==> src/rtl/operand_fetch_if.sv <==
// Request/result handshake bundle for operand_fetch.
// master = upstream requester and downstream consumer; slave = the fetch sequencer.
interface operand_fetch_if #(
  parameter int DATA_W = 16,
  parameter int REG_AW = 3
);
  logic              req_valid;
  logic              req_ready;
  logic [REG_AW-1:0] req_rn;
  logic [REG_AW-1:0] req_rm;
  logic              req_one;
  logic              out_valid;
  logic              out_ready;
  logic [DATA_W-1:0] a_out;
  logic [DATA_W-1:0] b_out;

  modport master (
    output req_valid, req_rn, req_rm, req_one, out_ready,
    input  req_ready, out_valid, a_out, b_out
  );

  modport slave (
    input  req_valid, req_rn, req_rm, req_one, out_ready,
    output req_ready, out_valid, a_out, b_out
  );
endinterface

==> src/rtl/operand_fetch.sv <==
// Two-operand fetch sequencer in front of a single-read-port register file.
// Define OPFETCH_FWD_EN to forward a same-cycle register-file write into the captured operand.
module operand_fetch #(
  parameter int DATA_W = 16,
  parameter int REG_AW = 3
) (
  input  logic              clk,
  input  logic              reset_n,
  operand_fetch_if.slave    bus,
  output logic [REG_AW-1:0] readnum,
  input  logic [DATA_W-1:0] rf_data,
  input  logic              rf_write,
  input  logic [REG_AW-1:0] rf_wnum,
  input  logic [DATA_W-1:0] rf_wdata
);

  typedef enum logic [1:0] {
    IDLE  = 2'd0,
    RD_A  = 2'd1,
    RD_B  = 2'd2,
    VALID = 2'd3
  } state_t;

  state_t            state_q, state_d;
  logic [REG_AW-1:0] rn_q, rn_d;
  logic [REG_AW-1:0] rm_q, rm_d;
  logic              one_q, one_d;
  logic [DATA_W-1:0] a_q, a_d;
  logic [DATA_W-1:0] b_q, b_d;
  logic              out_valid_q, out_valid_d;
  logic [REG_AW-1:0] readnum_q, readnum_d;
  logic [DATA_W-1:0] cap_data;

`ifdef OPFETCH_FWD_EN
  // A write landing on the same edge would otherwise hand back the stale register.
  always_comb begin
    cap_data = rf_data;
    if (rf_write && (rf_wnum == readnum_q)) begin
      cap_data = rf_wdata;
    end
  end
`else
  logic unused_fwd;
  assign unused_fwd = ^{rf_write, rf_wnum, rf_wdata};
  always_comb begin
    cap_data = rf_data;
  end
`endif

  always_comb begin
    state_d     = state_q;
    rn_d        = rn_q;
    rm_d        = rm_q;
    one_d       = one_q;
    a_d         = a_q;
    b_d         = b_q;
    out_valid_d = 1'b0;
    readnum_d   = '0;

    case (state_q)
      IDLE: begin
        if (bus.req_valid) begin
          rn_d    = bus.req_rn;
          rm_d    = bus.req_rm;
          one_d   = bus.req_one;
          state_d = RD_A;
        end
      end
      RD_A: begin
        a_d = cap_data;
        if (one_q) begin
          b_d         = '0;
          state_d     = VALID;
          out_valid_d = 1'b1;
        end else if (rm_q == rn_q) begin
          b_d         = cap_data;
          state_d     = VALID;
          out_valid_d = 1'b1;
        end else begin
          state_d = RD_B;
        end
      end
      RD_B: begin
        b_d         = cap_data;
        state_d     = VALID;
        out_valid_d = 1'b1;
      end
      VALID: begin
        if (bus.out_ready) begin
          state_d = IDLE;
        end else begin
          out_valid_d = 1'b1;
        end
      end
      default: begin
        state_d = IDLE;
      end
    endcase

    // readnum is decoded from the next state so it comes straight from a flop.
    case (state_d)
      RD_A:    readnum_d = rn_d;
      RD_B:    readnum_d = rm_d;
      default: readnum_d = '0;
    endcase
  end

  always_ff @(posedge clk or negedge reset_n) begin
    if (!reset_n) begin
      state_q     <= IDLE;
      rn_q        <= '0;
      rm_q        <= '0;
      one_q       <= 1'b0;
      a_q         <= '0;
      b_q         <= '0;
      out_valid_q <= 1'b0;
      readnum_q   <= '0;
    end else begin
      state_q     <= state_d;
      rn_q        <= rn_d;
      rm_q        <= rm_d;
      one_q       <= one_d;
      a_q         <= a_d;
      b_q         <= b_d;
      out_valid_q <= out_valid_d;
      readnum_q   <= readnum_d;
    end
  end

  assign readnum       = readnum_q;
  assign bus.req_ready = (state_q == IDLE);
  assign bus.out_valid = out_valid_q;
  assign bus.a_out     = a_q;
  assign bus.b_out     = b_q;

endmodule
==> src/flat_wrapper.sv <==
// flat-port wrapper written by rule: the top's interface ports become plain ports
module operand_fetch_flat 
#(
  parameter int DATA_W = 16,
  parameter int REG_AW = 3
)
  (clk, reset_n, readnum, rf_data, rf_write, rf_wnum, rf_wdata, bus_req_valid, bus_req_rn, bus_req_rm, bus_req_one, bus_out_ready, bus_req_ready, bus_out_valid, bus_a_out, bus_b_out);
  operand_fetch_if #(.DATA_W(DATA_W), .REG_AW(REG_AW)) bus_i ();
  input  logic clk;
  input  logic reset_n;
  output logic [REG_AW-1:0] readnum;
  input  logic [DATA_W-1:0] rf_data;
  input  logic rf_write;
  input  logic [REG_AW-1:0] rf_wnum;
  input  logic [DATA_W-1:0] rf_wdata;
  input wire logic [$bits(bus_i.req_valid)-1:0] bus_req_valid;
  input wire logic [$bits(bus_i.req_rn)-1:0] bus_req_rn;
  input wire logic [$bits(bus_i.req_rm)-1:0] bus_req_rm;
  input wire logic [$bits(bus_i.req_one)-1:0] bus_req_one;
  input wire logic [$bits(bus_i.out_ready)-1:0] bus_out_ready;
  output wire logic [$bits(bus_i.req_ready)-1:0] bus_req_ready;
  output wire logic [$bits(bus_i.out_valid)-1:0] bus_out_valid;
  output wire logic [$bits(bus_i.a_out)-1:0] bus_a_out;
  output wire logic [$bits(bus_i.b_out)-1:0] bus_b_out;
  assign bus_i.req_valid = bus_req_valid;
  assign bus_i.req_rn = bus_req_rn;
  assign bus_i.req_rm = bus_req_rm;
  assign bus_i.req_one = bus_req_one;
  assign bus_i.out_ready = bus_out_ready;
  assign bus_req_ready = bus_i.req_ready;
  assign bus_out_valid = bus_i.out_valid;
  assign bus_a_out = bus_i.a_out;
  assign bus_b_out = bus_i.b_out;
  operand_fetch #(.DATA_W(DATA_W), .REG_AW(REG_AW)) u_core (.clk(clk), .reset_n(reset_n), .bus(bus_i), .readnum(readnum), .rf_data(rf_data), .rf_write(rf_write), .rf_wnum(rf_wnum), .rf_wdata(rf_wdata));
endmodule
==> config.mk <==
export PLATFORM = asap7
export DESIGN_NAME = operand_fetch_flat
export DESIGN_NICKNAME = d
export VERILOG_FILES = /design/src/rtl/operand_fetch_if.sv /design/src/rtl/operand_fetch.sv /design/src/flat_wrapper.sv
export SDC_FILE = /design/constraint.sdc
export NUM_CORES = 1
export LEC_CHECK = 0
export ABC_AREA = 1
export BUFFER_PORTS_ARGS = -buffer_cell BUFx2_ASAP7_75t_R
export CORE_ASPECT_RATIO = 0.6
export CORE_UTILIZATION = 40
export CORNER = TC
export CTS_CLUSTER_SIZE = 10
export DETAILED_ROUTE_END_ITERATION = 12
export GPL_TIMING_DRIVEN = 1
export PLACE_DENSITY = 0.77
export SETUP_SLACK_MARGIN = 30.0
export SLEW_MARGIN = 0
export SYNTH_ARGS = -nofsm -noshare
export SYNTH_HDL_FRONTEND = slang
export SYNTH_SLANG_ARGS = --single-unit
export TNS_END_PERCENT = 10
==> constraint.sdc <==
# times in ps, capacitances in fF
create_clock -name clk -period 250 [get_ports clk]
set_input_delay 25 -clock clk [delete_from_list [all_inputs] [get_ports clk]]
set_output_delay 25 -clock clk [all_outputs]
set_load 10 [all_outputs]
# Word-level counts from Yosys, hierarchy flattened
# Cells that the tools add are included.
# op_classes
muxes,17
eq_ne,7
reduce_logical,4
# op_table
op,n
$mux W16,2
$pmux W16 S2,1
$mux W3,4
$pmux W2 S4,1
$eq A2 B2 Y1 const B,3
$mux W2,3
$pmux W3 S2,1
$eq A2 B1 Y1 const B,2
$mux W1,4
$reduce_and A2 Y1,2
$eq A3 B3 Y1,1
$ne A3 B1 Y1 const B,1
$pmux W1 S3,1
$logic_not A2 Y1,1
$reduce_bool A2 Y1,1
# totals
inputBits,47
register_bits,45

# Longest topological paths before layout
# Gate-level depths: netlist of the first run.
# depth
word_depth,6
depth_mapped,7
mapped_depth_nobuf,6

# Worst setup path before layout of the first run
# No wires, ideal clock.
# synth_timing
path_type,reg-to-reg
startpoint,reg u_core.state_q[0]
endpoint,reg u_core.b_q[15] (netlist: u_core.bus.b_out[15])
t_required_ps,227.5
stages_incl_launch_ff,8
period_less_slack_ps,257.0
arrival_ps,234.5
path_slack_ps,-7.0
cell_sequence,DFFASRHQNx1 INVx3 AND2x4 INVx2 AOI21x1 BUFx6f OAI21x1 NAND2x2
# synth_between
elab_chain_cells,3
elab_cells_between_ends,6
# synth_lines
item,line_no,source
start: declaration,operand_fetch.sv:24,"state_t state_q, state_d;"
start signal: assignment,operand_fetch.sv:119,state_q <= state_d;
$eq A2 B1 Y1 or $eq A2 B2 Y1 (tied branches),operand_fetch.sv:60,case (state_q)
$ne A3 B1 Y1 (no line) or $reduce_bool A2 Y1 (tied branches),-,
$reduce_and A2 Y1 (no line),-,
end signal: assignment,operand_fetch.sv:115,b_q <= '0;
end signal: assignment,operand_fetch.sv:124,b_q <= b_d;
end: declaration,operand_fetch.sv:29,"logic [DATA_W-1:0] b_q, b_d;"
# Several ways; a longest one is shown, not always the timed one.
# A chain may end at the register's enable or synchronous reset.

# Worst setup path after layout of the first run
# layout_timing
startpoint,reg u_core.state_q[1]
endpoint,reg u_core.b_q[11] (netlist: u_core.bus.b_out[11])
# The elaborated chain is that of the path after synthesis.

==> flow_metrics.tcl, run 1 <==
set metrics [dict create \
    status "finished with violations" \
    violations "hold timing" \
    hpwlAfterDp_microns 513 \
    cp_slowest_cell "DFFASRHQNx1" \
    cts_sinks 45 \
    netlist_area_sq_um 34.5 \
    slew_headroom_pct 29.8 \
    cp-start-kind "flop" \
    rsz0062_at_grt "true" \
    nets 432 \
    track_usage_pct 7.02 \
    core_area_sq_um 83.8 \
    setup_violations 0 \
    cts_buffers 5 \
    die_x_microns 14.0 \
    via_per_inst 5.75 \
    pin_count 84 \
    syn_avg_cell_area_sq_um 0.145 \
    final_common_cell "BUFx2" \
    max_freq_mhz 4270 \
    dieArea_sq_um 129 \
    diodes 0 \
    hold_viol_final 1 \
    drt_iter0_markers 61 \
    die_h_microns 9.20 \
    grt.overflow.total 0 \
    ir_worst_vdd_v 0.00746 \
    portBuffers 63 \
    p_per_area_mw_per_mm2 32200 \
    htreeDepth 2 \
    postSynthRegisterBits 45 \
    final_util_pct 55.4 \
    cts_tree "built" \
    drt-m2-wl_microns 290 \
    place_congestion 0.515 \
    ys.warnings.count 1 \
    first_pass_iters 3 \
    ys_types 20 \
    maxCapViolCount 0 \
    grt_pass1_wl_microns 1160 \
    drive_gt1_share_pct 41.7 \
    drtAntennaViolNets 0 \
    root_buffer "BUFx4" \
    yosysSeqAreaShare_pct 49.4 \
    initial_core_util_pct 41.2 \
    worstSetupPathType "reg2reg" \
    vias 2519 \
    cts_buffer_depth 2 \
    syn_inst 239 \
    cp_max_fo 32 \
    design_area_sq_um 46.5 \
    placed_cell_area_sq_um 42.4 \
    arrival_ps 274 \
    report.final.slew_viol_count 0 \
    setup.worst_path.end_class "flop" \
    path_cells "BUFx3 > NOR2x2 > BUFx6f > OA21x2 > OAI21x1 > NAND2x2" \
    fin_worst_skew_ps 3.82 \
    clk_latency_ps 57 \
    drcViolationCount 0 \
    dp_slack_ps 2.06 \
    wl_m4_microns 82 \
    critPathMaxStageDelay_ps 70 \
    hold_ws_ps -0.0694 \
    cp.required_ps 290 \
    wl_m3_microns 293 \
    fin_ws_ps 15.7 \
    wirelength_microns 702 \
    grt_pass1_vias 2427 \
    layout_common_cells "BUFx2, INVx1, DFFASRHQNx1, TIEHIx1, AO21x1" \
    clkTransAtPathRegs_ps 26 \
    tightestPinTransition_ps 225 \
    finalCriticalPeriod_ps 234 \
    power.leakage_uw 0.0327 \
    wl_per_cell_microns 1.60 \
    syn_to_final_growth_pct 34.5 \
    hp-class "in2async" \
    fin_crit_sh_pct 93.7 \
    num_rows 26 \
    grt_max_degree 46 \
]
==> critical path, delay by kind of cell, from the launching register on <==
kind | cells | cell delay, ps
AND/OR/NAND/NOR | 2 | 28
buffers and inverters | 2 | 65
AO/OA/AOI/OAI | 2 | 50
flip-flops | 1 | 70
==> where the power goes <==
part           internal [uW]  switching, uW  leakage (uW)
Clock                   73.6           67.0       0.00128
Sequential               323           37.9       0.00742
Combinational            348            645        0.0240
==> routing by layer <==
layer / part of all wire (%) / GRT usage, %
M5: 5.1 / 2.66
M3: 42 / 11.6
M2: 41 / 17.2
M7: 0 / 0
M4: 12 / 3.40
M6: 0 / 0
==> per-stage QoR <==
step,std cells,setup TNS [ps],power (uW)
2_1_floorplan,283,-53.9,1150
3_3_place_gp,396,0,1280
3_5_place_dp,396,0,1290
4_1_cts,436,0,1500
5_1_grt,438,0,1550
6_report,438,0,1490
==> flip-flops by register name, indices dropped and copies added (netlist names) <==
signal,flops
u_core.bus.a_out,16
u_core.bus.b_out,16
u_core.readnum,3
u_core.rm_q,3
u_core.rn_q,3
u_core.state_q,2
u_core.bus.out_valid,1
u_core.one_q,1
==> synth_stat cells <==
library cell,instances,share of area [%]
AND2x4,2,0.84
AND3x1,19,4.8
AO21x1,23,5.8
AOI21x1,2,0.68
BUFx12f,1,0.76
BUFx2,8,1.7
BUFx6f,2,0.84
DFFASRHQNx1,45,49
INVx1,49,6.2
INVx2,1,0.17
INVx3,1,0.21
NAND2x1,19,4.8
NAND2x2,18,7.6
NAND3x1,2,0.93
NOR2x2,1,0.42
OA21x2,20,5.9
OAI21x1,20,6.8
OR2x2,2,0.51
TIEHIx1,1,0.13
XNOR2x1,3,1.5
==> path summary, 6_finish.rpt <==
kind	from	end	slack (ps)	cells past startpoint
max in group asynchronous	reset_n	u_core.rm_q[1]	200	1
min in group clk	bus_req_rm[2]	u_core.rm_q[2]	0.8	4
setup / recovery	u_core.state_q[1]	u_core.bus.b_out[11]	16	6
hold reg to reg	u_core.bus.a_out[13]	u_core.bus.a_out[13]	70	2
hold / removal	reset_n	u_core.bus.b_out[9]	-0.07	1
setup reg to reg	u_core.state_q[1]	u_core.bus.b_out[11]	16	6
==> final cells by class <==
| class | count | area [sq um] |
|---|---|---|
| flip-flops and latches | 45 | 17.1 |
| clock buffers | 8 | 0.991 |
| repair buffers | 106 | 8.44 |
| inverters | 51 | 2.33 |
| well taps | 52 | 1.52 |
| fillers | 451 | 37.3 |
| tie cells | 45 | 1.97 |
| multi-input cells | 131 | 14.1 |
==> cells by family (layout without fill, tap and decap cells) <==
group	Yosys count	in the layout	synth area share [%]
AND/OR/NAND/NOR	63	63	19.9
flip-flops	45	45	49.4
AO/OA/AOI/OAI	65	65	19.2
buffers and inverters	62	165	9.88
other	1	45	0.127
XOR/XNOR	3	3	1.52
==> what timing repair did <==
action,4_1_cts,5_1_grt
setup endpoints to repair,17,31
resized for setup,11,0
hold endpoints to repair,26,2
cloned,1,0
hold buffers,21,2
setup buffers,10,0
pin swaps,5,2
No activity file was read; power rests on OpenSTA's default activity.
==> inputs of run 2 (changes only) <==
--- a/config.mk
+++ b/config.mk
@@ -8,12 +8,12 @@
 export ABC_AREA = 1
 export BUFFER_PORTS_ARGS = -buffer_cell BUFx2_ASAP7_75t_R
 export CORE_ASPECT_RATIO = 0.6
-export CORE_UTILIZATION = 40
+export CORE_UTILIZATION = 24
 export CORNER = TC
 export CTS_CLUSTER_SIZE = 10
 export DETAILED_ROUTE_END_ITERATION = 12
-export GPL_TIMING_DRIVEN = 1
-export PLACE_DENSITY = 0.77
+export GPL_TIMING_DRIVEN = 0
+export PLACE_DENSITY = 0.55
 export SETUP_SLACK_MARGIN = 30.0
 export SLEW_MARGIN = 0
 export SYNTH_ARGS = -nofsm -noshare
==> run 2 against run 1 <==
The run now ends clean. Via count decreased by 1.2%. Count of clock-buffer cells in the layout decreased by 2. Core utilization decreased by 22 points. Fmax decreased by 4.0%. Register-to-register slack got worse by 9.8 ps. First-iteration DRC count decreased by 62%. Power decreased by 1.0%. Sequential share of layout area decreased by 0.23 points. Die area increased by 53%. Global-route usage decreased by 1.9 points. Highest routed layer unchanged.
==> flow_metrics.tcl, run 2 (same netlist as run 1, synthesis figures left out) <==
set metrics [dict create \
    final-instance-count-excl-fill 456 \
    root_buffer "BUFx4" \
    p_switching_uw 752 \
    track_usage_pct 5.10 \
    cts_sinks 45 \
    place_congestion 0.552 \
    cp_max_fo 5 \
    clkTransAtPathRegs_ps 28 \
    slew_headroom_pct 35.2 \
    drive_gt1_share_pct 41.5 \
    fillCellCount 709 \
    power.leakage_uw 0.0323 \
    drt_iter0_markers 23 \
    hpwlAfterDp_microns 600 \
    grt.overflow.total 0 \
    cts_tree "built" \
    htreeDepth 2 \
    syn_to_final_growth_pct 35.3 \
    grt_pass1_wl_microns 1230 \
    finalCriticalPeriod_ps 244 \
    final_common_cell "BUFx2" \
    total_power_uw 1480 \
    grt_max_degree 46 \
    cp-start-kind "flop" \
    placed_cell_area_sq_um 43.1 \
    die_x_microns 17.5 \
    cts_buffers 5 \
    fin_worst_skew_ps 4.05 \
    portBuffers 63 \
    cts_buffer_depth 2 \
    p_sw_share_pct 50.8 \
    maxCapViolCount 0 \
    ir_worst_vdd_v 0.00787 \
    drcViolationCount 0 \
    dieArea_sq_um 197 \
    initial_core_util_pct 24.4 \
    drtAntennaViolNets 0 \
    pwr-share-clk_pct 8.5 \
    via_per_inst 5.46 \
    hold_viol_final 0 \
    pin_count 84 \
    placed_cells 414 \
    hp-class "in2reg" \
    hold_ws_ps 3.01 \
    seqPwrFrac_pct 24.3 \
    wl_per_cell_microns 1.76 \
    worstSetupPathType "reg2reg" \
    rsz0062_at_grt "true" \
    layout_common_cells "BUFx2, INVx1, DFFASRHQNx1, TIEHIx1, AO21x1" \
    die_h_microns 11.3 \
    report.final.slew_viol_count 0 \
    arrival_ps 285 \
    power.internal_uw 728 \
    wirelength_microns 804 \
    diodes 0 \
    p_per_area_mw_per_mm2 31700 \
    vias 2489 \
    nets 435 \
    setup_violations 0 \
    design_area_sq_um 46.7 \
    holdPathStages 3 \
    tightestPinTransition_ps 207 \
    clk_latency_ps 59 \
    fin_crit_sh_pct 97.6 \
    cp.required_ps 291 \
    core_area_sq_um 142 \
    grt_pass1_vias 2377 \
    ff2ff_path_depth 7 \
    p_comb_share_pct 67.2 \
    setup.worst_path.end_class "flop" \
    first_pass_iters 4 \
    status "finished clean" \
    num_rows 34 \
    max_freq_mhz 4100 \
]
-- run 2: changes by cell type in the layout (fill, tap and decap cells not counted), sizes merged --
cell,previous run,this run
INV,51,52
BUF,114,115
-- run 2: what timing repair did --
item,CTS,global route
setup endpoints to repair,31,34
gates cloned,1,0
gates resized for setup,6,0
hold buffers,23,1
pin swaps,4,3
hold endpoints to repair,35,1
setup buffers,10,0
-- run 2: power by group through the flow --
stage          logic (uW)  clock network, uW  registers [uW]
2_1_floorplan         783                  0             364
3_3_place_gp          932                  0             368
3_5_place_dp          933                  0             368
4_1_cts              1000                129             360
5_1_grt              1040                135             365
6_report              994                126             360
-- run 2: through the flow --
stage | worst slack, ps | utilization [%] | TNS (ps)
floorplan | -6.54 | - | -53.9
global placement | -29.4 | 30.4 | -278
detailed placement | -31.3 | 30.4 | -301
CTS | 8.89 | 32.9 | 0
global route | -0.636 | 33.0 | -1.32
finish | 5.88 | 33.0 | 0
-- run 2: routing by layer --
metal  wire (microns)  up-vias  global-route usage, %
M7                  0        -                      0
M6                  0        0                      0
M5                 29        0                   1.50
M4                 87       38                   3.20
M3                319      117                   8.36
M2                368     1349                   12.2
M1                  -      985                      -
-- run 2: area by class of cell --
type                       count  area (sq um)  share of cell area (%)
inverter                      51          2.32                    4.96
clock inverter                 1        0.0729                   0.156
multi-input combinational    131          14.0                    30.0
sequential                    45          17.1                    36.5
tap                           68          1.98                    4.24
tie                           45          1.97                    4.21
timing repair buffer          98          7.41                    15.8
buffer                        11          1.20                    2.56
clock buffer                   6         0.714                    1.53
-- run 2: path summary, 6_finish.rpt --
| check | startpoint | end | slack (ps) |
|---|---|---|---|
| setup / recovery | u_core.rm_q[0] | u_core.bus.b_out[10] | 6 |
| hold / removal | bus_req_one | u_core.one_q | 3 |
| setup reg to reg | u_core.rm_q[0] | u_core.bus.b_out[10] | 6 |
| hold reg to reg | u_core.bus.b_out[2] | u_core.bus.b_out[2] | 69 |
| max in group asynchronous | reset_n | u_core.bus.a_out[11] | 204 |
| min in group asynchronous | reset_n | u_core.bus.b_out[1] | 4 |
-- run 2: critical path, stage by stage, from the launching register on --
cell	delay, ps
DFFASRHQNx1	72
XNOR2x1	31
NAND2x1	18
OAI21x1	15
AOI21x1	29
BUFx12	37
NAND2x2	12
NAND2x2	10
==> inputs of run 3 (changes only) <==
--- a/config.mk
+++ b/config.mk
@@ -5,7 +5,6 @@
 export SDC_FILE = /design/constraint.sdc
 export NUM_CORES = 1
 export LEC_CHECK = 0
-export ABC_AREA = 1
 export BUFFER_PORTS_ARGS = -buffer_cell BUFx2_ASAP7_75t_R
 export CORE_ASPECT_RATIO = 0.6
 export CORE_UTILIZATION = 24
==> run 3 against run 2 <==
The run now ends with hold timing unresolved. Register-to-register slack better by 7 ps. Global-route usage up 0.52 points. Via count rose by 17%. Worst setup slack gained 6.7 ps. Sequential share of layout area shrank 0.70 points. Count of clock-buffer cells in the layout unchanged. First-iteration DRC count is 100% higher. Flip-flop and latch count unchanged. Fmax increased by 2.8%. Largest cell class unchanged. Critical path type unchanged. Final cell count increased by 1.5%.
==> flow_metrics.tcl, run 3 <==
set metrics [dict create \
    violations "hold timing" \
    netlist_area_sq_um 35.5 \
    rsz0062_at_grt "true" \
    postSynthRegisterBits 45 \
    ys.warnings.count 1 \
    first_pass_iters 3 \
    yosys-top-cells-count "DFFASRHQNx1, INVx1, AO21x1" \
    syn_inst 255 \
    final_common_cell "BUFx2" \
    worstSetupPathType "reg2reg" \
    drt_iter0_markers 47 \
    fillCellCount 746 \
    ir_worst_vdd_v 0.00803 \
    fin_worst_skew_ps 3.68 \
    max_freq_mhz 4210 \
    synth_largest_area_cell "DFFASRHQNx1" \
    track_usage_pct 5.63 \
    power.leakage_uw 0.0343 \
    syn_to_final_growth_pct 34.3 \
    syn_avg_cell_area_sq_um 0.139 \
    wl_per_cell_microns 2.01 \
    vias 2902 \
    fin_crit_sh_pct 95.0 \
    grt.overflow.total 0 \
    p_per_area_mw_per_mm2 33400 \
    initial_core_util_pct 24.7 \
    cts_buffers 5 \
    via_per_inst 6.27 \
    synth_top_area_share_pct 48.1 \
    cts_sinks 45 \
    drtAntennaViolNets 0 \
    ys_types 28 \
    setup.worst_path.end_class "flop" \
    root_buffer "BUFx4" \
    maxCapViolCount 0 \
    hold_viol_final 4 \
    cts_buffer_depth 2 \
    place_congestion 0.567 \
    yosysSeqAreaShare_pct 48.1 \
    layout_common_cells "BUFx2, DFFASRHQNx1, TIEHIx1" \
    synth_flop_cell "DFFASRHQNx1" \
    clkTransAtPathRegs_ps 27 \
    hpwlAfterDp_microns 703 \
    placed_cells 430 \
    slew_headroom_pct 31.3 \
    grt_max_degree 46 \
    arrival_ps 291 \
    diodes 0 \
    finalCriticalPeriod_ps 237 \
    tightestPinTransition_ps 220 \
    setup_tns_ps 0 \
    pin_count 84 \
    num_rows 34 \
    status "finished with violations" \
    die_x_microns 17.7 \
    grt_pass1_wl_microns 1460 \
    cp_max_fo 5 \
    final_util_pct 33.2 \
    synth.most_common_cell "DFFASRHQNx1" \
    synth-async-reset-ratio_pct 100 \
    dieArea_sq_um 202 \
    setup_violations 0 \
    hold_ws_ps -3.42 \
    hp-class "in2async" \
    synth_area_leaders "DFFASRHQNx1, AO21x1, AND3x1" \
    clk_latency_ps 58 \
    core_area_sq_um 144 \
    cts_tree "built" \
    final-instance-count-excl-fill 463 \
    cp.required_ps 304 \
    wirelength_microns 932 \
    nets 441 \
    die_h_microns 11.4 \
    portBuffers 63 \
    cp-start-kind "flop" \
    drcViolationCount 0 \
    grt_pass1_vias 2805 \
    drive_gt1_share_pct 38.7 \
    report.final.slew_viol_count 0 \
    htreeDepth 2 \
]
## run 3: cells by family after synthesis
logic type / after synthesis / share of synthesized area (%)
AO/OA/AOI/OAI: 66 / 19.4
flip-flops: 45 / 48.1
buffers and inverters: 58 / 10.0
AND/OR/NAND/NOR: 82 / 21.1
other: 1 / 0.123
XOR/XNOR: 3 / 1.36
## run 3: final timing paths
kind / start / to / slack [ps] / cells after the start
min in group clk: rf_data[8] / u_core.bus.a_out[8] / 0.3 / 3
setup reg to reg: u_core.rn_q[2] / u_core.bus.b_out[2] / 13 / 4
max in group asynchronous: reset_n / u_core.state_q[1] / 201 / 1
setup / recovery: u_core.rn_q[2] / u_core.bus.b_out[2] / 13 / 4
hold reg to reg: u_core.bus.a_out[10] / u_core.bus.a_out[10] / 69 / 2
hold / removal: reset_n / u_core.bus.a_out[15] / -3 / 1
## run 3: cell type report
type	instances	area [sq um]	area share, %
flip-flops and latches	45	17.1	35.8
repair buffers	88	6.69	14.0
clock buffers	6	0.714	1.50
plain buffers	18	2.19	4.59
well taps	68	1.98	4.16
inverters	40	1.79	3.76
multi-input cells	151	15.1	31.7
tie cells	45	1.97	4.13
clock inverters	2	0.146	0.306
## run 3: layer usage
metal	global-route usage [%]	up-vias	wire length [microns]	share of wire (%)
M7	0	-	0	0
M6	0	0	0	0
M5	1.32	0	33	3.5
M4	2.53	42	89	9.5
M3	9.85	182	400	43
M2	14.0	1590	408	44
M1	-	1088	-	-
## run 3: report_power, final
group / switching, uW / internal, uW / total, uW
Combinational: 652 / 414 / 1070
Sequential: 50.8 / 344 / 395
Clock: 74.1 / 56.4 / 131
## run 3: what timing repair did
item / in CTS / in global routing
resized for setup: 11 / 5
pin swaps: 3 / 1
endpoints found under the setup margin: 36 / 40
endpoints found under the hold margin: 14 / 2
setup buffers: 7 / 5
hold buffers: 11 / 2
## run 3: metrics by stage
stage | hold WS, ps | setup WS, ps | total power [uW] | cell area, sq um
after floorplan | 3.84 | 26.1 | 1220 | 37.5
after global placement | 51.0 | -1.02 | 1390 | 44.0
after detailed placement | 51.2 | 1.39 | 1390 | 44.0
after CTS | 0.0766 | 12.9 | 1570 | 46.9
after global routing | -0.0711 | 8.19 | 1640 | 47.7
final | -3.42 | 12.6 | 1590 | 47.7
## run 3: worst max-delay path, cell delays in order (launching register included)
cell and delay (ps):
DFFASRHQNx1 68, XOR2x2 36, OR4x1 49, OA211x2 41
AO221x2 37
